===== config.mk =====
export PLATFORM = asap7
export DESIGN_NAME = mold_msg_sequencer_flat
export DESIGN_NICKNAME = d
export VERILOG_FILES = /design/src/rtl/mold_msg_sequencer_if.sv /design/src/rtl/mold_msg_sequencer.sv /design/src/flat_wrapper.sv
export SDC_FILE = /design/constraint.sdc
export NUM_CORES = 1
export LEC_CHECK = 0
export BUFFER_PORTS_ARGS = -buffer_cell BUFx2_ASAP7_75t_R
export CORE_AREA = 1 1 25.9 26.1
export CORNER = TC
export CTS_BUF_LIST = BUFx16f_ASAP7_75t_R
export DETAILED_ROUTE_END_ITERATION = 6
export DIE_AREA = 0 0 26.9 27.1
export GPL_TIMING_DRIVEN = 0
export MAX_ROUTING_LAYER = M5
export PLACE_DENSITY_LB_ADDON = 0.1
export SETUP_SLACK_MARGIN = 5.0
export SLEW_MARGIN = 30
export SYNTH_ARGS = -nofsm -noshare
export SYNTH_HDL_FRONTEND = slang
export SYNTH_SLANG_ARGS = --single-unit

===== constraint.sdc =====
# times in ps, capacitances in fF
create_clock -name clk -period 450 [get_ports clk]
set_input_delay 45 -clock clk [delete_from_list [all_inputs] [get_ports clk]]
set_output_delay 45 -clock clk [all_outputs]
set_load 1 [all_outputs]

===== src/rtl/mold_msg_sequencer_if.sv =====
// Byte-stream input and decoded header/message outputs of the MoldUDP64 sequencer.
// slave is the sequencer's view, master is the upstream/downstream agent's view.
interface mold_msg_sequencer_if;
  logic        inValid;
  logic [7:0]  inData;
  logic        inSof;
  logic        inEof;
  logic        hdrValid;
  logic [79:0] sessId;
  logic [63:0] seqNum;
  logic [15:0] msgCnt;
  logic        msgValid;
  logic [7:0]  msgData;
  logic        msgSof;
  logic        msgEof;
  logic        msgAbort;
  logic        truncErr;
  logic        lenErr;
  logic        endSess;
  logic        gapErr;
  logic        dupDrop;

  modport master (
    output inValid, inData, inSof, inEof,
    input  hdrValid, sessId, seqNum, msgCnt, msgValid, msgData, msgSof, msgEof,
    input  msgAbort, truncErr, lenErr, endSess, gapErr, dupDrop
  );

  modport slave (
    input  inValid, inData, inSof, inEof,
    output hdrValid, sessId, seqNum, msgCnt, msgValid, msgData, msgSof, msgEof,
    output msgAbort, truncErr, lenErr, endSess, gapErr, dupDrop
  );
endinterface


===== src/rtl/mold_msg_sequencer.sv =====
// MoldUDP64 payload sequencer: header fields out, ITCH bodies framed; MOLD_SEQ_CHECK_EN adds seq gap/dup checks.
// All outputs registered, 1 cycle after each accepted byte; no backpressure, input gaps allowed.
module mold_msg_sequencer #(
  parameter int MAX_MSG_LEN = 50,
  parameter int CNT_W       = 16
) (
  input  logic                clk,
  input  logic                rst,
  mold_msg_sequencer_if.slave bus
);

  localparam logic [2:0] S_IDLE   = 3'd0;
  localparam logic [2:0] S_HDR    = 3'd1;
  localparam logic [2:0] S_LEN_HI = 3'd2;
  localparam logic [2:0] S_LEN_LO = 3'd3;
  localparam logic [2:0] S_BODY   = 3'd4;
  localparam logic [2:0] S_SKIP   = 3'd5;
  localparam logic [2:0] S_DRAIN  = 3'd6;

  localparam logic [CNT_W-1:0] CNT_SAT  = {CNT_W{1'b1}};
  localparam logic [CNT_W-1:0] ONE      = CNT_W'(1);
  localparam logic [CNT_W-1:0] HDR_LAST = CNT_W'(19);
  localparam logic [CNT_W-1:0] LEN_MAX  = CNT_W'(MAX_MSG_LEN);

  logic [2:0]       state_q, state_d, nxt_state;
  logic [CNT_W-1:0] byte_cnt_q, byte_cnt_d;
  logic [CNT_W-1:0] msgs_left_q, msgs_left_d;
  logic [CNT_W-1:0] len_q, len_d;
  logic [7:0]       len_hi_q, len_hi_d;
  logic [151:0]     hdr_buf_q, hdr_buf_d;
  logic [79:0]      sess_id_q, sess_id_d;
  logic [63:0]      seq_num_q, seq_num_d;
  logic [15:0]      msg_cnt_q, msg_cnt_d;
  logic             hdr_valid_q, hdr_valid_d;
  logic             msg_valid_q, msg_valid_d;
  logic [7:0]       msg_data_q, msg_data_d;
  logic             msg_sof_q, msg_sof_d;
  logic             msg_eof_q, msg_eof_d;
  logic             msg_abort_q, msg_abort_d;
  logic             trunc_err_q, trunc_err_d;
  logic             len_err_q, len_err_d;
  logic             end_sess_q, end_sess_d;
  logic             gap_err_q, gap_err_d;
  logic             dup_drop_q, dup_drop_d;

  logic [159:0]     hdr_full;
  logic [79:0]      new_sess;
  logic [63:0]      new_seq;
  logic [15:0]      new_cnt;
  logic [CNT_W-1:0] byte_inc, msgs_dec, len_full;
  logic             hdr_done, hdr_drop, hdr_gap, msg_last, msgs_done;

  always_comb begin
    // header as it stands once the byte now on the bus is appended
    hdr_full  = {hdr_buf_q, bus.inData};
    new_sess  = hdr_full[159:80];
    new_seq   = hdr_full[79:16];
    new_cnt   = hdr_full[15:0];
    byte_inc  = (byte_cnt_q == CNT_SAT) ? byte_cnt_q : byte_cnt_q + ONE;
    msgs_dec  = (msgs_left_q == '0) ? '0 : msgs_left_q - ONE;
    msgs_done = (msgs_dec == '0);
    len_full  = CNT_W'({len_hi_q, bus.inData});
    msg_last  = (byte_cnt_q == len_q - ONE);
    hdr_done  = bus.inValid && !bus.inSof && (state_q == S_HDR) && (byte_cnt_q == HDR_LAST);
  end

`ifdef MOLD_SEQ_CHECK_EN
  logic [63:0] exp_seq_q, exp_seq_d;
  logic        seq_init_q, seq_init_d;
  logic        seq_chk;

  always_comb begin
    seq_chk    = (new_cnt != 16'h0000) && (new_cnt != 16'hFFFF);
    hdr_drop   = seq_chk && seq_init_q && (new_seq < exp_seq_q);
    hdr_gap    = seq_chk && seq_init_q && (new_seq > exp_seq_q);
    exp_seq_d  = exp_seq_q;
    seq_init_d = seq_init_q;
    if (hdr_done && seq_chk && !hdr_drop) begin
      exp_seq_d  = new_seq + 64'(new_cnt);
      seq_init_d = 1'b1;
    end
  end

  always_ff @(posedge clk) begin
    if (rst) begin
      exp_seq_q  <= '0;
      seq_init_q <= 1'b0;
    end else begin
      exp_seq_q  <= exp_seq_d;
      seq_init_q <= seq_init_d;
    end
  end
`else
  assign hdr_drop = 1'b0;
  assign hdr_gap  = 1'b0;
`endif

  always_comb begin
    state_d     = state_q;
    nxt_state   = state_q;
    byte_cnt_d  = byte_cnt_q;
    msgs_left_d = msgs_left_q;
    len_d       = len_q;
    len_hi_d    = len_hi_q;
    hdr_buf_d   = hdr_buf_q;
    sess_id_d   = sess_id_q;
    seq_num_d   = seq_num_q;
    msg_cnt_d   = msg_cnt_q;
    hdr_valid_d = 1'b0;
    msg_valid_d = 1'b0;
    msg_data_d  = msg_data_q;
    msg_sof_d   = 1'b0;
    msg_eof_d   = 1'b0;
    msg_abort_d = 1'b0;
    trunc_err_d = 1'b0;
    len_err_d   = 1'b0;
    end_sess_d  = 1'b0;
    gap_err_d   = hdr_done && hdr_gap;
    dup_drop_d  = hdr_done && hdr_drop;

    if (bus.inValid) begin
      if (bus.inSof) begin
        // a restart abandons whatever datagram was still owed messages
        trunc_err_d = (state_q != S_IDLE) && (state_q != S_DRAIN);
        msg_abort_d = (state_q == S_BODY);
        hdr_buf_d   = {hdr_buf_q[143:0], bus.inData};
        byte_cnt_d  = ONE;
        if (bus.inEof) begin
          trunc_err_d = 1'b1;
          state_d     = S_IDLE;
        end else begin
          state_d = S_HDR;
        end
      end else begin
        case (state_q)
          S_HDR: begin
            hdr_buf_d  = {hdr_buf_q[143:0], bus.inData};
            byte_cnt_d = byte_inc;
            if (hdr_done) begin
              if (hdr_drop) begin
                nxt_state = S_DRAIN;
              end else begin
                hdr_valid_d = 1'b1;
                sess_id_d   = new_sess;
                seq_num_d   = new_seq;
                msg_cnt_d   = new_cnt;
                end_sess_d  = (new_cnt == 16'hFFFF);
                msgs_left_d = CNT_W'(new_cnt);
                nxt_state   = ((new_cnt == 16'h0000) || (new_cnt == 16'hFFFF)) ? S_DRAIN : S_LEN_HI;
              end
              state_d     = bus.inEof ? S_IDLE : nxt_state;
              trunc_err_d = bus.inEof && (nxt_state == S_LEN_HI);
            end else if (bus.inEof) begin
              trunc_err_d = 1'b1;
              state_d     = S_IDLE;
            end
          end
          S_LEN_HI: begin
            len_hi_d = bus.inData;
            if (bus.inEof) begin
              trunc_err_d = 1'b1;
              state_d     = S_IDLE;
            end else begin
              state_d = S_LEN_LO;
            end
          end
          S_LEN_LO: begin
            len_d      = len_full;
            byte_cnt_d = '0;
            if (len_full == '0) begin
              msgs_left_d = msgs_dec;
              nxt_state   = msgs_done ? S_DRAIN : S_LEN_HI;
            end else if (len_full > LEN_MAX) begin
              len_err_d = 1'b1;
              nxt_state = S_SKIP;
            end else begin
              nxt_state = S_BODY;
            end
            if (bus.inEof) begin
              state_d     = S_IDLE;
              trunc_err_d = !((len_full == '0) && msgs_done);
            end else begin
              state_d = nxt_state;
            end
          end
          S_BODY, S_SKIP: begin
            byte_cnt_d = byte_inc;
            if (state_q == S_BODY) begin
              msg_valid_d = 1'b1;
              msg_data_d  = bus.inData;
              msg_sof_d   = (byte_cnt_q == '0);
              msg_eof_d   = msg_last;
            end
            if (msg_last) begin
              msgs_left_d = msgs_dec;
              nxt_state   = msgs_done ? S_DRAIN : S_LEN_HI;
            end
            // ending on the last byte of the last message is the normal case
            if (bus.inEof) begin
              state_d     = S_IDLE;
              trunc_err_d = !(msg_last && msgs_done);
              msg_abort_d = (state_q == S_BODY) && !msg_last;
            end else begin
              state_d = nxt_state;
            end
          end
          S_DRAIN: begin
            if (bus.inEof) state_d = S_IDLE;
          end
          S_IDLE: begin
            state_d = S_IDLE;
          end
          default: begin
            state_d = S_IDLE;
          end
        endcase
      end
    end
  end

  always_ff @(posedge clk) begin
    if (rst) begin
      state_q     <= S_IDLE;
      byte_cnt_q  <= '0;
      msgs_left_q <= '0;
      len_q       <= '0;
      len_hi_q    <= '0;
      hdr_buf_q   <= '0;
      sess_id_q   <= '0;
      seq_num_q   <= '0;
      msg_cnt_q   <= '0;
      hdr_valid_q <= 1'b0;
      msg_valid_q <= 1'b0;
      msg_data_q  <= '0;
      msg_sof_q   <= 1'b0;
      msg_eof_q   <= 1'b0;
      msg_abort_q <= 1'b0;
      trunc_err_q <= 1'b0;
      len_err_q   <= 1'b0;
      end_sess_q  <= 1'b0;
      gap_err_q   <= 1'b0;
      dup_drop_q  <= 1'b0;
    end else begin
      state_q     <= state_d;
      byte_cnt_q  <= byte_cnt_d;
      msgs_left_q <= msgs_left_d;
      len_q       <= len_d;
      len_hi_q    <= len_hi_d;
      hdr_buf_q   <= hdr_buf_d;
      sess_id_q   <= sess_id_d;
      seq_num_q   <= seq_num_d;
      msg_cnt_q   <= msg_cnt_d;
      hdr_valid_q <= hdr_valid_d;
      msg_valid_q <= msg_valid_d;
      msg_data_q  <= msg_data_d;
      msg_sof_q   <= msg_sof_d;
      msg_eof_q   <= msg_eof_d;
      msg_abort_q <= msg_abort_d;
      trunc_err_q <= trunc_err_d;
      len_err_q   <= len_err_d;
      end_sess_q  <= end_sess_d;
      gap_err_q   <= gap_err_d;
      dup_drop_q  <= dup_drop_d;
    end
  end

  assign bus.hdrValid = hdr_valid_q;
  assign bus.sessId   = sess_id_q;
  assign bus.seqNum   = seq_num_q;
  assign bus.msgCnt   = msg_cnt_q;
  assign bus.msgValid = msg_valid_q;
  assign bus.msgData  = msg_data_q;
  assign bus.msgSof   = msg_sof_q;
  assign bus.msgEof   = msg_eof_q;
  assign bus.msgAbort = msg_abort_q;
  assign bus.truncErr = trunc_err_q;
  assign bus.lenErr   = len_err_q;
  assign bus.endSess  = end_sess_q;
  assign bus.gapErr   = gap_err_q;
  assign bus.dupDrop  = dup_drop_q;

endmodule


===== src/flat_wrapper.sv =====
// flat-port wrapper written by rule: the top's interface ports become plain ports
module mold_msg_sequencer_flat 
#(
  parameter int MAX_MSG_LEN = 50,
  parameter int CNT_W       = 16
)
  (clk, rst, bus_inValid, bus_inData, bus_inSof, bus_inEof, bus_hdrValid, bus_sessId, bus_seqNum, bus_msgCnt, bus_msgValid, bus_msgData, bus_msgSof, bus_msgEof, bus_msgAbort, bus_truncErr, bus_lenErr, bus_endSess, bus_gapErr, bus_dupDrop);
  mold_msg_sequencer_if bus_i ();
  input  logic clk;
  input  logic rst;
  input wire logic [$bits(bus_i.inValid)-1:0] bus_inValid;
  input wire logic [$bits(bus_i.inData)-1:0] bus_inData;
  input wire logic [$bits(bus_i.inSof)-1:0] bus_inSof;
  input wire logic [$bits(bus_i.inEof)-1:0] bus_inEof;
  output wire logic [$bits(bus_i.hdrValid)-1:0] bus_hdrValid;
  output wire logic [$bits(bus_i.sessId)-1:0] bus_sessId;
  output wire logic [$bits(bus_i.seqNum)-1:0] bus_seqNum;
  output wire logic [$bits(bus_i.msgCnt)-1:0] bus_msgCnt;
  output wire logic [$bits(bus_i.msgValid)-1:0] bus_msgValid;
  output wire logic [$bits(bus_i.msgData)-1:0] bus_msgData;
  output wire logic [$bits(bus_i.msgSof)-1:0] bus_msgSof;
  output wire logic [$bits(bus_i.msgEof)-1:0] bus_msgEof;
  output wire logic [$bits(bus_i.msgAbort)-1:0] bus_msgAbort;
  output wire logic [$bits(bus_i.truncErr)-1:0] bus_truncErr;
  output wire logic [$bits(bus_i.lenErr)-1:0] bus_lenErr;
  output wire logic [$bits(bus_i.endSess)-1:0] bus_endSess;
  output wire logic [$bits(bus_i.gapErr)-1:0] bus_gapErr;
  output wire logic [$bits(bus_i.dupDrop)-1:0] bus_dupDrop;
  assign bus_i.inValid = bus_inValid;
  assign bus_i.inData = bus_inData;
  assign bus_i.inSof = bus_inSof;
  assign bus_i.inEof = bus_inEof;
  assign bus_hdrValid = bus_i.hdrValid;
  assign bus_sessId = bus_i.sessId;
  assign bus_seqNum = bus_i.seqNum;
  assign bus_msgCnt = bus_i.msgCnt;
  assign bus_msgValid = bus_i.msgValid;
  assign bus_msgData = bus_i.msgData;
  assign bus_msgSof = bus_i.msgSof;
  assign bus_msgEof = bus_i.msgEof;
  assign bus_msgAbort = bus_i.msgAbort;
  assign bus_truncErr = bus_i.truncErr;
  assign bus_lenErr = bus_i.lenErr;
  assign bus_endSess = bus_i.endSess;
  assign bus_gapErr = bus_i.gapErr;
  assign bus_dupDrop = bus_i.dupDrop;
  mold_msg_sequencer #(.MAX_MSG_LEN(MAX_MSG_LEN), .CNT_W(CNT_W)) u_core (.clk(clk), .rst(rst), .bus(bus_i));
endmodule

===== asap7_excerpts/config.mk =====
# Excerpt of asap7/config.mk
# The design's config.mk overrides what is set with ?=.
export DONT_USE_CELLS          = *x1p*_ASAP7* *xp*_ASAP7*
export DONT_USE_CELLS          += SDF* ICG*
export PLACE_DENSITY ?= 0.60
export MIN_ROUTING_LAYER       ?= M2
export MIN_CLK_ROUTING_LAYER   ?= M4
export MAX_ROUTING_LAYER       ?= M7

===== asap7_excerpts/tech.lef =====
# Excerpt of asap7/lef/asap7_tech_1x_201209.lef
LAYER M1
  TYPE ROUTING ;
  DIRECTION VERTICAL ;
  PITCH 0.036 ;
  WIDTH 0.018 ;
END M1
LAYER M2
  TYPE ROUTING ;
  DIRECTION HORIZONTAL ;
  WIDTH 0.018 ;
  PITCH 0.045 0.036 ;
END M2
LAYER M3
  TYPE ROUTING ;
  DIRECTION VERTICAL ;
  PITCH 0.036 ;
  WIDTH 0.018 ;
END M3
LAYER M4
  TYPE ROUTING ;
  DIRECTION HORIZONTAL ;
  PITCH 0.048 ;
  WIDTH 0.024 ;
END M4
LAYER M5
  TYPE ROUTING ;
  DIRECTION VERTICAL ;
  PITCH 0.048 ;
  WIDTH 0.024 ;
END M5
LAYER M6
  TYPE ROUTING ;
  DIRECTION HORIZONTAL ;
  PITCH 0.064 ;
  WIDTH 0.032 ;
END M6
LAYER M7
  TYPE ROUTING ;
  DIRECTION VERTICAL ;
  PITCH 0.064 ;
  WIDTH 0.032 ;
  TYPE ROUTING ;
  DIRECTION VERTICAL ;
END M7
# Excerpt of asap7/lef/asap7sc7p5t_28_R_1x_220121a.lef
SITE asap7sc7p5t
  CLASS CORE ;
  SIZE 0.054 BY 0.270 ;
END asap7sc7p5t

===== asap7_excerpts/setRC.tcl =====
# Excerpt of asap7/setRC.tcl
# Resistance in kohm and capacitance in fF, per um of wire. Final timing uses extracted values instead.
set_layer_rc -layer M2 -resistance 4.62311E-02 -capacitance 1.84542E-01
set_layer_rc -layer M3 -resistance 3.63251E-02 -capacitance 1.53955E-01
set_layer_rc -layer M4 -resistance 2.03083E-02 -capacitance 1.89434E-01
set_layer_rc -layer M5 -resistance 1.93005E-02 -capacitance 1.71593E-01
set_layer_rc -layer M6 -resistance 1.18619E-02 -capacitance 1.76146E-01
set_layer_rc -layer M7 -resistance 1.25311E-02 -capacitance 1.47030E-01
set_wire_rc -signal -resistance 3.23151E-02 -capacitance 1.73323E-01
set_wire_rc -clock -resistance 5.13971E-02 -capacitance 1.44549E-01

===== asap7_excerpts/cells.lib =====
/* Excerpt of the cell library that the flow read, with its values unchanged. It holds, for a
   selection of cell families, the type with the most total area after synthesis of run 1. It also
   covers part of the worst setup path after synthesis of run 1. Some of that path's arcs have their
   delay table, with only the index points near the path's slews and loads. Of an arc's conditions,
   only those that set its delay on the path are kept. Units and nominal conditions, the same in
   each file, are given once. Everything else is left out. */
/* asap7/lib/NLDM/asap7sc7p5t_AO_RVT_TT_nldm_211120.lib.gz */
library (asap7sc7p5t_AO_RVT_TT_nldm_211120) {
  delay_model : table_lookup;
  capacitive_load_unit (1,ff);
  leakage_power_unit : "1pW";
  time_unit : "1ps";
  voltage_unit : "1V";
  nom_temperature : 25;
  nom_voltage : 0.7;
  operating_conditions (PVT_0P7V_25C) {
    process : 1;
    temperature : 25;
    voltage : 0.7;
  }
  cell (AO21x1_ASAP7_75t_R) {
    area : 0.08748;
    leakage_power () {
      value : 121.333;
    }
    pin (Y) {
      direction : output;
      function : "(A1 * A2) + (B)";
    }
    pin (A1) {
      direction : input;
      capacitance : 0.556025;
      rise_capacitance : 0.556025;
      fall_capacitance : 0.547479;
    }
    pin (A2) {
      direction : input;
      capacitance : 0.57002;
      rise_capacitance : 0.57002;
      fall_capacitance : 0.56961;
    }
    pin (B) {
      direction : input;
      capacitance : 0.570737;
      rise_capacitance : 0.56451;
      fall_capacitance : 0.570737;
    }
  }
}
/* asap7/lib/NLDM/asap7sc7p5t_INVBUF_RVT_TT_nldm_220122.lib.gz */
library (asap7sc7p5t_INVBUF_RVT_TT_nldm_211120) {
  lu_table_template (delay_template_7x7_x1) {
    variable_1 : input_net_transition;
    variable_2 : total_output_net_capacitance;
  }
  cell (BUFx3_ASAP7_75t_R) {
    area : 0.08748;
    pin (Y) {
      direction : output;
      function : "A";
      timing () {
        related_pin : "A";
        timing_sense : positive_unate;
        timing_type : combinational;
        cell_rise (delay_template_7x7_x1) {
          index_1 ("20, 40");
          index_2 ("2.88, 5.76, 11.52");
          values ( \
            "22.7706, 26.961, 34.7612", \
            "28.069, 32.3295, 40.228" \
          );
        }
      }
    }
    pin (A) {
      direction : input;
      capacitance : 0.62959;
      rise_capacitance : 0.62959;
      fall_capacitance : 0.629566;
    }
  }
}
/* asap7/lib/NLDM/asap7sc7p5t_OA_RVT_TT_nldm_211120.lib.gz */
library (asap7sc7p5t_OA_RVT_TT_nldm_211120) {
  lu_table_template (delay_template_7x7_x1) {
    variable_1 : input_net_transition;
    variable_2 : total_output_net_capacitance;
  }
  cell (OA211x2_ASAP7_75t_R) {
    area : 0.11664;
    leakage_power () {
      value : 158.446;
    }
    pin (Y) {
      direction : output;
      function : "(A1 * B * C) + (A2 * B * C)";
      timing () {
        related_pin : "A2";
        timing_sense : positive_unate;
        timing_type : combinational;
        cell_rise (delay_template_7x7_x1) {
          index_1 ("10, 20, 40, 80");
          index_2 ("1.44, 2.88");
          values ( \
            "26.9436, 31.0814", \
            "29.9906, 34.1595", \
            "35.6082, 39.7212", \
            "43.3734, 47.622" \
          );
        }
      }
    }
    pin (A1) {
      direction : input;
      capacitance : 0.488092;
      rise_capacitance : 0.483123;
      fall_capacitance : 0.488092;
    }
    pin (A2) {
      direction : input;
      capacitance : 0.516908;
      rise_capacitance : 0.516651;
      fall_capacitance : 0.516908;
    }
    pin (B) {
      direction : input;
      capacitance : 0.393812;
      rise_capacitance : 0.393812;
      fall_capacitance : 0.387549;
    }
    pin (C) {
      direction : input;
      capacitance : 0.404454;
      rise_capacitance : 0.404454;
      fall_capacitance : 0.395856;
    }
  }
}
/* asap7/lib/NLDM/asap7sc7p5t_SEQ_RVT_TT_nldm_220123.lib */
library (asap7sc7p5t_SEQ_RVT_TT_nldm_220123) {
  lu_table_template (delay_template_7x7) {
    variable_1 : input_net_transition;
    variable_2 : total_output_net_capacitance;
  }
  cell (DFFHQNx1_ASAP7_75t_R) {
    area : 0.2916;
    leakage_power () {
      value : 229.737;
    }
    pin (QN) {
      direction : output;
      function : "IQN";
      timing () {
        related_pin : "CLK";
        timing_sense : non_unate;
        timing_type : rising_edge;
        cell_rise (delay_template_7x7) {
          index_1 ("5, 10");
          index_2 ("1.44, 2.88, 5.76");
          values ( \
            "51.7585, 59.6949, 73.0025", \
            "53.4897, 61.4278, 74.7336" \
          );
        }
      }
    }
    pin (CLK) {
      direction : input;
      capacitance : 0.474736;
      rise_capacitance : 0.474467;
      fall_capacitance : 0.474736;
    }
    pin (D) {
      direction : input;
      capacitance : 0.558822;
      rise_capacitance : 0.558822;
      fall_capacitance : 0.555706;
    }
    ff (IQN,IQNN) {
      clocked_on : "CLK";
      next_state : "!D";
    }
  }
}
/* asap7/lib/NLDM/asap7sc7p5t_SIMPLE_RVT_TT_nldm_211120.lib.gz */
library (asap7sc7p5t_SIMPLE_RVT_TT_nldm_211120) {
  lu_table_template (delay_template_7x7_x1) {
    variable_1 : input_net_transition;
    variable_2 : total_output_net_capacitance;
  }
  cell (AND5x1_ASAP7_75t_R) {
    area : 0.11664;
    pin (Y) {
      direction : output;
      function : "(A * B * C * D * E)";
      timing () {
        related_pin : "E";
        timing_sense : positive_unate;
        timing_type : combinational;
        cell_rise (delay_template_7x7_x1) {
          index_1 ("5, 10, 20, 40");
          index_2 ("5.76, 11.52");
          values ( \
            "60.6385, 84.1885", \
            "61.6169, 85.1596", \
            "63.2084, 86.7433", \
            "65.7611, 89.3145" \
          );
        }
      }
    }
    pin (A) {
      direction : input;
      capacitance : 0.515454;
      rise_capacitance : 0.513543;
      fall_capacitance : 0.515454;
    }
    pin (B) {
      direction : input;
      capacitance : 0.467662;
      rise_capacitance : 0.467662;
      fall_capacitance : 0.45698;
    }
    pin (C) {
      direction : input;
      capacitance : 0.466734;
      rise_capacitance : 0.466734;
      fall_capacitance : 0.454886;
    }
    pin (D) {
      direction : input;
      capacitance : 0.468173;
      rise_capacitance : 0.468173;
      fall_capacitance : 0.455267;
    }
    pin (E) {
      direction : input;
      capacitance : 0.505024;
      rise_capacitance : 0.505024;
      fall_capacitance : 0.491115;
    }
  }
  cell (NAND2x1_ASAP7_75t_R) {
    area : 0.08748;
    leakage_power () {
      value : 91.2355;
    }
    pin (Y) {
      direction : output;
      function : "(!A) + (!B)";
    }
    pin (A) {
      direction : input;
      capacitance : 0.990183;
      rise_capacitance : 0.990183;
      fall_capacitance : 0.953971;
    }
    pin (B) {
      direction : input;
      capacitance : 0.990331;
      rise_capacitance : 0.988843;
      fall_capacitance : 0.990331;
    }
  }
  cell (NOR2x1_ASAP7_75t_R) {
    area : 0.08748;
    pin (Y) {
      direction : output;
      function : "(!A * !B)";
      timing () {
        related_pin : "A";
        timing_sense : negative_unate;
        timing_type : combinational;
        cell_rise (delay_template_7x7_x1) {
          index_1 ("5, 10, 20");
          index_2 ("2.88, 5.76");
          values ( \
            "18.0219, 29.2492", \
            "19.6124, 30.8605", \
            "22.4117, 33.688" \
          );
        }
      }
    }
    pin (A) {
      direction : input;
      capacitance : 1.00136;
      rise_capacitance : 0.963743;
      fall_capacitance : 1.00136;
    }
    pin (B) {
      direction : input;
      capacitance : 1.01718;
      rise_capacitance : 1.01718;
      fall_capacitance : 1.01471;
    }
  }
  cell (OR5x1_ASAP7_75t_R) {
    area : 0.11664;
    pin (Y) {
      direction : output;
      function : "(A) + (B) + (C) + (D) + (E)";
      timing () {
        related_pin : "A";
        timing_sense : positive_unate;
        timing_type : combinational;
        cell_fall (delay_template_7x7_x1) {
          index_1 ("5, 10");
          index_2 ("0.72, 1.44, 2.88, 5.76");
          values ( \
            "36.8071, 41.353, 48.6272, 60.4878", \
            "37.5952, 42.1319, 49.4016, 61.2732" \
          );
        }
      }
    }
    pin (A) {
      direction : input;
      capacitance : 0.516661;
      rise_capacitance : 0.516661;
      fall_capacitance : 0.515297;
    }
    pin (B) {
      direction : input;
      capacitance : 0.469667;
      rise_capacitance : 0.458156;
      fall_capacitance : 0.469667;
    }
    pin (C) {
      direction : input;
      capacitance : 0.468006;
      rise_capacitance : 0.456165;
      fall_capacitance : 0.468006;
    }
    pin (D) {
      direction : input;
      capacitance : 0.468636;
      rise_capacitance : 0.457041;
      fall_capacitance : 0.468636;
    }
    pin (E) {
      direction : input;
      capacitance : 0.505944;
      rise_capacitance : 0.493509;
      fall_capacitance : 0.505944;
    }
  }
  cell (XNOR2x2_ASAP7_75t_R) {
    area : 0.16038;
    pin (Y) {
      direction : output;
      function : "(A * B) + (!A * !B)";
      timing () {
        related_pin : "A";
        timing_sense : negative_unate;
        timing_type : combinational;
        when : "!B";
        cell_fall (delay_template_7x7_x1) {
          index_1 ("5, 10, 20, 40");
          index_2 ("1.44, 2.88, 5.76");
          values ( \
            "33.7579, 37.3899, 43.3129", \
            "35.4331, 39.0641, 44.9863", \
            "38.5392, 42.1549, 48.0828", \
            "43.2003, 46.8208, 52.7563" \
          );
        }
      }
    }
    pin (A) {
      direction : input;
      capacitance : 0.972655;
      rise_capacitance : 0.968393;
      fall_capacitance : 0.972655;
    }
    pin (B) {
      direction : input;
      capacitance : 0.940348;
      rise_capacitance : 0.940348;
      fall_capacitance : 0.83577;
    }
  }
}

**After elaboration in Yosys (flattened, before gate mapping)**

Index checks and enable logic that the tools add are counted.

- $add $sub $neg: 3
- Equality and inequality tests: 17
- Mux-type cells: 41
- Reduce and logical (&&, ||, !) cells: 38
- $lt $le $gt $ge: 1
- Bitwise logic cells: 7

Operators with widths:

| cell | number |
|---|---|
| 2-to-1 mux 152 bit | 2 |
| 2-to-1 mux 16 bit | 6 |
| logical NOT 16 bit | 5 |
| one-hot mux 16 bit (3 select lines) | 1 |
| 2-to-1 mux 3 bit | 14 |
| == test 16 bit, second input constant | 2 |
| one-hot mux 16 bit (2 select lines) | 1 |
| subtractor 16 x 1 -> 16 bit, second input constant | 2 |
| adder 16 x 1 -> 16 bit, second input constant | 1 |
| == test 16 bit | 1 |
| == test 16 x 5 -> 1 bit, second input constant | 1 |
| greater-than comparator 16 x 6 -> 1 bit, second input constant | 1 |
| one-hot mux 3 bit (5 select lines) | 1 |
| OR reduction 5 bit | 3 |
| 2-to-1 mux 1 bit | 14 |
| == test 3 x 2 -> 1 bit, second input constant | 3 |
| == test 3 bit, second input constant | 3 |
| AND reduction 3 bit | 3 |
| nonzero test 3 bit | 3 |
| logical AND 1 bit | 8 |
| AND reduction 4 bit | 2 |
| OR reduction 4 bit | 2 |
| inverter 1 bit | 7 |
| != test 2 x 1 -> 1 bit, second input constant | 3 |
| 12 further kinds | 18 |

- Register bits: 387
- Output and inout bits: 178
- Input port bits: 13
- Logic and storage cells: 125

**Longest topological paths before layout**

Gate-level depths: netlist of run 1.

- Word-level depth: 13
- Depth in mapped cells: 10
- Depth with buffers taken out: 8

**Worst setup path before layout of run 1**

OpenSTA, ideal clock, no wires.

- Path type: reg-to-reg
- Start: reg u_core.len_q[2]
- End: reg u_core.msgs_left_q[6]
- Setup time: 20.1 ps
- Stages on the path, launching flop included: 10
- Slack: 39.4 ps
- Arrival time: 390.5 ps
- Data required time: 429.9 ps
- Cell sequence: DFFHQNx1 > AND5x2 > AND3x1 > AND5x1 > XNOR2x2 > OR5x1 > OA21x2 > NOR2x1 > BUFx3 > OA211x2

- Longest elaborated chain between the ends: 4

Ends and longest elaborated chain:

| item | RTL line | RTL |
|---|---|---|
| from (decl) | mold_msg_sequencer.sv:28 | `logic [CNT_W-1:0] len_q, len_d;` |
| from (signal assigned) | mold_msg_sequencer.sv:247 | `len_q <= len_d;` |
| subtractor 16 x 1 -> 16 bit | mold_msg_sequencer.sv:63 | `msg_last = (byte_cnt_q == len_q - ONE);` |
| == test 16 bit | mold_msg_sequencer.sv:63 |  |
| != test 2 x 1 -> 1 bit (no source line) | n/a |  |
| AND reduction 6 bit (no source line) | n/a |  |
| to (signal assigned) | mold_msg_sequencer.sv:246 | `msgs_left_q <= msgs_left_d;` |
| to (decl) | mold_msg_sequencer.sv:27 | `logic [CNT_W-1:0] msgs_left_q, msgs_left_d;` |

No other way between the ends.
A chain may end at the register's enable or synchronous reset.

**Worst setup path after layout of run 1**

- Start: reg u_core.len_q[1]
- End: reg u_core.state_q[1]

- Longest elaborated chain between the ends: 4

Ends and longest elaborated chain:

| item | RTL line | RTL |
|---|---|---|
| subtractor 16 x 1 -> 16 bit | mold_msg_sequencer.sv:63 |  |
| == test 16 bit | mold_msg_sequencer.sv:63 |  |
| != test 4 x 3 -> 1 bit (no source line) | n/a |  |
| AND reduction 2 bit (no source line) | n/a |  |
| to (signal assigned) | mold_msg_sequencer.sv:244 | `state_q <= state_d;` |
| to (decl) | mold_msg_sequencer.sv:25 | `logic [2:0] state_q, state_d, nxt_state;` |

No other way between the ends.

**The excerpt's cells in the synthesized netlist of run 1**

Instances and area:

| cell | number | area (µm²) |
|---|---|---|
| DFFHQNx1 | 387 | 112.849 |
| OA211x2 | 364 | 42.457 |
| NAND2x1 | 200 | 17.496 |
| AO21x1 | 184 | 16.096 |
| XNOR2x2 | 23 | 3.689 |
| NOR2x1 | 17 | 1.487 |
| AND5x1 | 9 | 1.050 |
| OR5x1 | 5 | 0.583 |
| BUFx3 | 5 | 0.437 |
| other types (24) | 707 | 48.420 |
| all cells | 1901 | 244.565 |

**Worst setup path after synthesis of run 1, arc by arc**

OpenSTA, ideal clock, no wires.

- Path type: reg-to-reg
- Clock arrival at the launching flip-flop: 0.0 ps

Arcs:

| cell | pins | edge in and out | input slew (ps) | load capacitance (fF) | cell delay (ps) | output arrival (ps) |
|---|---|---|---|---|---|---|
| DFFHQNx1 | CLK->QN | rise->rise | 0.0 | 4.60 | 65.9 | 65.9 |
| AND5x2 | C->Y | rise->rise | 51.3 | 4.61 | 54.1 | 120.0 |
| AND3x1 | B->Y | rise->rise | 30.7 | 1.47 | 32.4 | 152.4 |
| AND5x1 | E->Y | rise->rise | 19.5 | 0.97 | 43.6 | 196.0 |
| XNOR2x2 | A->Y | rise->fall | 19.3 | 0.52 | 36.0 | 232.0 |
| OR5x1 | A->Y | fall->fall | 8.9 | 1.61 | 42.8 | 274.8 |
| OA21x2 | A1->Y | fall->fall | 22.8 | 2.83 | 31.7 | 306.4 |
| NOR2x1 | A->Y | fall->rise | 16.1 | 3.21 | 22.6 | 329.1 |
| BUFx3 | A->Y | rise->rise | 32.7 | 7.24 | 32.4 | 361.5 |
| OA211x2 | A2->Y | rise->rise | 25.7 | 0.56 | 29.0 | 390.5 |

- Arrival time: 390.5 ps
- Data required time: 429.9 ps
- Slack: 39.4 ps

==> results of run 1 <==
logic make-up after synthesis:
kind of cell / count (synthesis) / synth area share (%)
AOI/OAI and AO/OA: 605 / 27.0
buffers and inverters: 514 / 11.1
DFF: 387 / 46.1
and+or+nand+nor: 359 / 13.4
xor gates and xnor gates: 35 / 2.30
other: 1 / 0.0179
layer usage:
layer	global-route usage (%)	wire, um	vias up
M1	-	-	6812
M2	24.6	2650	9740
M3	19.3	2870	902
M4	1.97	459	137
M5	1.61	138	0
M6	-	0	0
M7	-	0	-
flip-flops by register name, summed over array words and instances, names as in the netlist:
name and cells:
u_core.len_hi_q 8, u_core.hdr_buf_q 152, u_core.bus.truncErr 1, u_core.bus.msgEof 1
u_core.state_q 3, u_core.len_q 16, u_core.bus.msgAbort 1, u_core.bus.msgCnt 16
u_core.bus.lenErr 1, u_core.bus.seqNum 64, u_core.bus.sessId 80, u_core.bus.endSess 1
u_core.bus.msgData 8, u_core.bus.hdrValid 1, u_core.byte_cnt_q 16, u_core.bus.msgValid 1
u_core.msgs_left_q 16, u_core.bus.msgSof 1
worst register-to-register path, stage delays in order (launching register included):
cell	delay, ps
DFFHQNx2	71
AND5x2	54
AND3x1	37
AND5x1	45
XNOR2x2	36
OR5x1	49
OA21x2	38
BUFx6f	25
OR5x1	48
AOI21x1	14
placed cells by master (no fill, tap or decap), types with 4 or more instances in the layout:
master	n
AND4x1	24
OR5x1	5
AND2x2	24
AO32x1	4
DFFHQNx1	385
OAI21x1	6
NOR3x1	4
AOI211x1	15
OR4x1	11
INVx1	366
BUFx2	333
OR3x1	24
BUFx3	11
AND5x1	9
AOI21x1	4
NOR2x1	16
BUFx16f	24
INVx2	8
AO21x1	184
OA211x2	364
XNOR2x2	23
AND3x1	31
XOR2x2	11
OR2x2	9
NAND2x1	200
OA21x2	21
final cells by class:
type / count / area share (%)
Sequential cell: 387 / 41.3
Tap cell: 184 / 1.96
Clock buffer: 24 / 2.82
Tie cell: 2 / 0.0320
Timing Repair Buffer: 195 / 5.24
Multi-Input combinational cell: 999 / 38.3
Clock inverter: 16 / 0.485
Inverter: 362 / 5.79
Buffer: 152 / 4.14
worst max-delay path by stage:
stage | start | to | slack [ps]
after CTS | u_core.len_q[2] | u_core.msgs_left_q[7] | 7
after global placement | u_core.len_q[2] | u_core.msgs_left_q[5] | 6
after floorplan | u_core.len_q[2] | u_core.msgs_left_q[6] | 39
after detailed placement | u_core.len_q[2] | u_core.msgs_left_q[7] | 3
after global routing | u_core.len_q[1] | u_core.state_q[1] | 5
final | u_core.len_q[1] | u_core.state_q[1] | 13
power by group:
group          total, mW  internal (mW)  switching [mW]  leakage [nW]
logic              0.153         0.0644          0.0889           184
registers           1.08           1.06          0.0240          85.7
clock network      0.753          0.380           0.373          13.4
total               1.99           1.50           0.486           283
through the flow:
| step | util (%) | cells | setup slack, ps | area, um^2 |
|---|---|---|---|---|
| after global routing | 44.3 | 2321 | 4.88 | 273 |
| final | 44.3 | 2321 | 13.0 | 273 |
| after detailed placement | 42.7 | 2273 | 2.84 | 264 |
| after global placement | 42.7 | 2273 | 5.59 | 264 |
| after CTS | 44.2 | 2314 | 6.74 | 273 |
| after floorplan | - | 1902 | 39.4 | 245 |
repair_timing:
item | 4_1_cts | 5_1_grt
resized for setup | 3 | 1
hold buffers | 1 | 0
setup endpoints to repair | 2 | 9
setup buffers | 0 | 7
endpoints found under the hold margin | 2 | 0
==> metrics.log, run 1 <==
INFO  metric floorplan.die.width = 26.9 um
INFO  metric final-hold-violation-count = 0
INFO  metric critical_path.reg2reg.endpoint = u_core.state_q[1]
INFO  metric final-setup-viol-count = 0
INFO  metric cts_tree = built
INFO  metric cts_buffers = 22
INFO  metric regArea = 113 um^2
INFO  metric wirelength = roughly 6000 um
INFO  metric top_level_ports = 191
INFO  metric worstHoldEndpoint = u_core.state_q[1]
INFO  metric vias = 17600
INFO  metric vdd.ir_drop.worst = about 0.0035 V
INFO  metric worst_setup_hold_path_clk_slew = 19 ps
INFO  metric type_of_the_setup_path_with_the_least_slack = flop to flop
INFO  metric ys.warnings.count = 1
INFO  metric hp-class = primary input to flop
INFO  metric count_of_nets_left_with_antenna_violations_after_detail_routing = 0
INFO  metric power.density = approximately 7300 nW/um^2
INFO  metric worstRegToRegCells = 9
INFO  metric rows = 92
INFO  metric initial_utilization = 39.6%
INFO  metric static_leakage_power = roughly 280 nW
INFO  metric finalWorstPathRequiredPeriod = 437 ps
INFO  metric grt.total_usage = between 10% and 20%
INFO  metric crit_path_max_cell_delay = 71 ps
INFO  metric number_of_cells_on_the_worst_hold_path = 3
INFO  metric postSynthRegisterBits = 387
INFO  metric cp_cell_sequence = AND5x2 > AND3x1 > AND5x1 > XNOR2x2 > OR5x1 > OA21x2 > BUFx6f > OR5x1 > AOI21x1
INFO  metric drc = 0
INFO  metric clock_skew = approximately 9.4 ps
INFO  metric area_growth = 11.8%
INFO  metric whs = about 9.7 ps
INFO  metric overall_power = 1.99 mW
INFO  metric setup.worst_path.start_class = flop
INFO  metric avgRoutedWirePerCell = 2.64 um
INFO  metric grt_max_degree = 25
INFO  metric finalWeightedCongestion = 0.642
INFO  metric critPathArrivalTime = 495 ps
INFO  metric post-synth-top-area-fraction = 46.1%
INFO  metric core = 617 um^2
INFO  metric port_buffers = 187
INFO  metric number_of_global_route_vias_before_repair = around 16000
INFO  metric viasPerCell = 7.58
INFO  metric drive_above_1_share = 39.4%
INFO  metric ctsLongestPathBuffers = 3
INFO  metric req_time_crit_path = ~510 ps
INFO  metric synth-async-reset-ratio = 0%
INFO  metric htreeDepth = 1
INFO  metric synth_common_cells = 387 x DFFHQNx1, 364 x OA211x2, 362 x INVx1, 200 x NAND2x1, 184 x AO21x1
INFO  metric run_status = finished, final reports clean
INFO  metric avg_synthesized_cell_area = 0.129 um^2
INFO  metric number_of_slew_limit_violations_in_the_final_report = 0
INFO  metric yosysMostFrequentCell = DFFHQNx1
INFO  metric max_slew_margin = 62.1%
INFO  metric critical_r2r_launch = u_core.len_q[1]
INFO  metric max_cap_violations = 0
INFO  metric crit_cells = 9
INFO  metric yosys_most_used_dff = DFFHQNx1
INFO  metric min_period_over_period = 97.1%
INFO  metric num-fill-cells = 3169
INFO  metric tritoncts_num_sinks = 387
INFO  metric critPathMostFrequentCell = OR5x1
INFO  metric place_hpwl = 4560 um
INFO  metric yosysSeqAreaShare = 46.1%
INFO  metric synth.lib_cells_used.distinct = 33
INFO  metric path_buf_inv = 1
INFO  metric worst-path-max-fanout = 10
INFO  metric min_from = bus_inValid
INFO  metric number_of_instances_in_the_synthesized_netlist = 1901
INFO  metric drtIter0Drc = 539
INFO  metric synth.top_cells.by_area = DFFHQNx1 46%, OA211x2 17%, NAND2x1 7.2%, AO21x1 6.6%, INVx1 6.5%
INFO  metric final_net_count = 2134
INFO  metric clk_latency = just under 80 ps
INFO  metric antennaDiodeCount = 0
INFO  metric synth_largest_area_cell = DFFHQNx1
INFO  metric r2r_slack = 13 ps
INFO  metric totalNegativeSetupSlack = 0 ps
INFO  metric critPathSlowestCell = DFFHQNx2
INFO  metric grt_setup_unrepaired = false
INFO  metric drt-pass1-iter-count = 7
INFO  metric multiInputGateArea = roughly 100 um^2
INFO  metric synth_area = 245 um^2
INFO  metric die_h = 27.1 um
INFO  metric worstSetupEndpointType = flop
INFO  metric root_buffer = BUFx16f
INFO  metric gr-total-overflow = 0
INFO  metric worst_slew_pin_slew = ~120 ps
INFO  metric fmax = 2290 MHz
INFO  metric critical-path-top-delay-family = simple AND/OR/NAND/NOR gates
INFO  metric grt_pass1_wl = 9130 um
INFO  metric fp.dieArea = 729 um^2
No activity file was read; power rests on OpenSTA's default activity.
==> run 2: changes to the inputs <==
- REMOVE_ABC_BUFFERS: default -> 1
==> run 2 against run 1 <==
Clock power rose by 0.9%. Global-route usage shrank 1.9 points. Register-to-register slack improved by 3 ps. Cell count is 2.6% lower. Routed wire length shrank 16%. Sequential power about the same. Count of clock-buffer cells in the layout is the same. Sequential share of layout area down 0.49 points. Clock skew down 0.47 ps. Worst setup slack improved by 3.1 ps. Largest cell class unchanged. Largest power group unchanged. Highest routed layer unchanged.
==> metrics.log, run 2 (synthesis gave the netlist of run 1 again) <==
INFO  metric antennaDiodeCount = 0 (unchanged)
INFO  metric max_slew_margin = 59.0% (-3.2 points)
INFO  metric number_of_global_route_vias_before_repair = 15200 (-3.2%)
INFO  metric finalWeightedCongestion = 0.614 (-4.3%)
INFO  metric min_period_over_period = 96.4% (-0.70 points)
INFO  metric dpl-instance-area = 266 um^2 (+1.1%)
INFO  metric floorplan.die.width = 26.9 um (unchanged)
INFO  metric setup.worst_path.start_class = flop
INFO  metric number_of_slew_limit_violations_in_the_final_report = 0 (unchanged)
INFO  metric power.share.combinational = 7.7% (about the same)
INFO  metric type_of_the_setup_path_with_the_least_slack = flop to flop
INFO  metric run_status = finished, final reports clean
INFO  metric final-hold-violation-count = 0 (unchanged)
INFO  metric grt_pass1_wl = 8050 um (-12%)
INFO  metric place_hpwl = 3620 um (-21%)
INFO  metric worstSetupEndpointType = flop
INFO  metric final_net_count = 2074 (-2.8%)
INFO  metric hp-class = primary input to flop
INFO  metric worst-path-max-fanout = 12 (+2)
INFO  metric static_leakage_power = 300 nW (+5.7%)
INFO  metric power.switching_fraction = 24.1% (-0.36 points)
INFO  metric power.density = 7210 nW/um^2 (-0.96%)
INFO  metric drt-pass1-iter-count = 6 (-1)
INFO  metric ctsLongestPathBuffers = 3 (unchanged)
INFO  metric count_of_nets_left_with_antenna_violations_after_detail_routing = 0 (unchanged)
INFO  metric initial_utilization = 39.6% (unchanged)
INFO  metric layout_common_cells = 382 x DFFHQNx1, 364 x OA211x2, 362 x INVx1
INFO  metric wl_m2 = 2260 um (-15%)
INFO  metric grt_max_degree = 67 (+170%)
INFO  metric critPathArrivalTime = 503 ps (+8 ps)
INFO  metric grt_setup_unrepaired = true
INFO  metric p_int = 1.52 mW (+0.75%)
INFO  metric wirelength = 5150 um (-16%)
INFO  metric m3_wirelength = 2480 um (-14%)
INFO  metric vdd.ir_drop.worst = 0.00404 V (+15%)
INFO  metric worst_slew_pin_slew = 131 ps (+10.1 ps)
INFO  metric htreeDepth = 1 (unchanged)
INFO  metric final-setup-viol-count = 0 (unchanged)
INFO  metric vias = 16400 (-6.5%)
INFO  metric cts_tree = built
INFO  metric viasPerCell = 7.27 (-4.1%)
INFO  metric fp.dieArea = 729 um^2 (unchanged)
INFO  metric max_cap_violations = 0 (unchanged)
INFO  metric power_frac_clock = 38.1% (+0.3 points)
INFO  metric netSwitchingPower = 0.480 mW (-1.2%)
INFO  metric avgRoutedWirePerCell = 2.28 um (-14%)
INFO  metric fmax = 2300 MHz (+0.73%)
INFO  metric tritoncts_num_sinks = 387 (unchanged)
INFO  metric worst_setup_hold_path_clk_slew = 17 ps (-2 ps)
INFO  metric clock_skew = 8.91 ps (-0.469 ps)
INFO  metric share_seq_of_total_power = 54.2% (-0.3 points)
INFO  metric core = 617 um^2 (unchanged)
INFO  metric gr-total-overflow = 0 (unchanged)
INFO  metric mostFrequentLayoutCell = DFFHQNx1
INFO  metric cts_buffers = 23 (+4.5%)
INFO  metric largest_register_ffs = 152 (unchanged)
INFO  metric port_buffers = 188 (+0.53%)
INFO  metric clk_latency = 76 ps (about the same)
INFO  metric area_growth = 13.2%
INFO  metric die_h = 27.1 um (unchanged)
INFO  metric rows = 92 (unchanged)
INFO  metric preCtsSetupSlack = -84.5 ps (-87.4 ps)
INFO  metric root_buffer = BUFx16f
INFO  metric drive_above_1_share = 38.1% (-1.3 points)
INFO  metric post-route-worst-setup-slack = 16.2 ps (+3.15 ps)
INFO  metric req_time_crit_path = 519 ps (+11 ps)
INFO  metric top_level_ports = 191 (unchanged)
INFO  metric m4WireLength = 286 um (-38%)
INFO  metric postLayoutCellArea = 277 um^2 (+1.2%)
INFO  metric drc = 0 (unchanged)
INFO  metric largest_register = u_core.hdr_buf_q
INFO  metric drtIter0Drc = 529 (-1.9%)
INFO  metric grt.total_usage = 10.8% (-1.9 points)
INFO  metric finalWorstPathRequiredPeriod = 434 ps (-3.15 ps)
run 2: through the flow:
step / hold slack, ps / power (mW) / utilization, % / setup TNS [ps] / instances
after global routing: 9.42 / 2.05 / 44.9 / 0 / 2261
after CTS: 0.401 / 2.01 / 44.8 / 0 / 2257
final: 13.7 / 2.00 / 44.9 / 0 / 2261
after detailed placement: 75.8 / 1.27 / 43.2 / -1559 / 2208
after global placement: 75.7 / 1.33 / 40.9 / -457702 / 2122
after floorplan: 39.7 / 1.28 / - / -268657 / 1750
run 2: worst max-delay path, cell delays in order (launching register included):
cell and delay, ps:
DFFHQNx1 60, AND4x1 33, AND4x1 33, AND4x2 41, BUFx6f 24, BUFx6f 24, BUFx6f 24, BUFx6f 24
BUFx6f 24, AND2x6 26, OA21x2 28, AOI221x1 17, AND4x1 26, OA211x2 31
run 2: per-layer routing:
metal / up-vias / global-route usage [%] / share of wire (%)
M5: 0 / 1.45 / 2.5
M1: 6696 / - / -
M6: 0 / - / 0
M3: 588 / 17.0 / 48
M7: - / - / 0
M4: 151 / 1.65 / 5.5
M2: 9004 / 20.1 / 44
run 2: layout make-up:
cell class,instances,area (um^2)
fill,3133,340
sequential,387,113
multi-input combinational,1001,105
timing repair buffer,284,28.7
inverter,362,15.9
clock buffer,24,7.70
tap,184,5.37
clock inverter,17,1.27
tie,2,0.0875
run 2: power by group through the flow:
stage	logic, mW	clock network (mW)	registers (mW)
after global routing	0.163	0.801	1.08
final	0.153	0.760	1.08
after detailed placement	0.153	0	1.12
after CTS	0.154	0.772	1.09
after global placement	0.211	0	1.12
after floorplan	0.167	0	1.12
run 2: final timing paths:
kind	slack, ps	cells after the start	to	from
max	16	13	u_core.bus.truncErr	u_core.byte_cnt_q[14]
min	14	3	u_core.bus.msgAbort	bus_inEof
max reg2reg	16	13	u_core.bus.truncErr	u_core.byte_cnt_q[14]
min reg2reg	75	2	u_core.bus.seqNum[19]	u_core.hdr_buf_q[27]
run 2: repair_timing:
action                                 4_1_cts  5_1_grt
cloned                                       1        1
setup buffers                                7        2
pin swaps                                    3        1
endpoints found under the hold margin        0        1
hold buffers                                 0        1
setup endpoints to repair                   36       18
gates resized for setup                      8        2
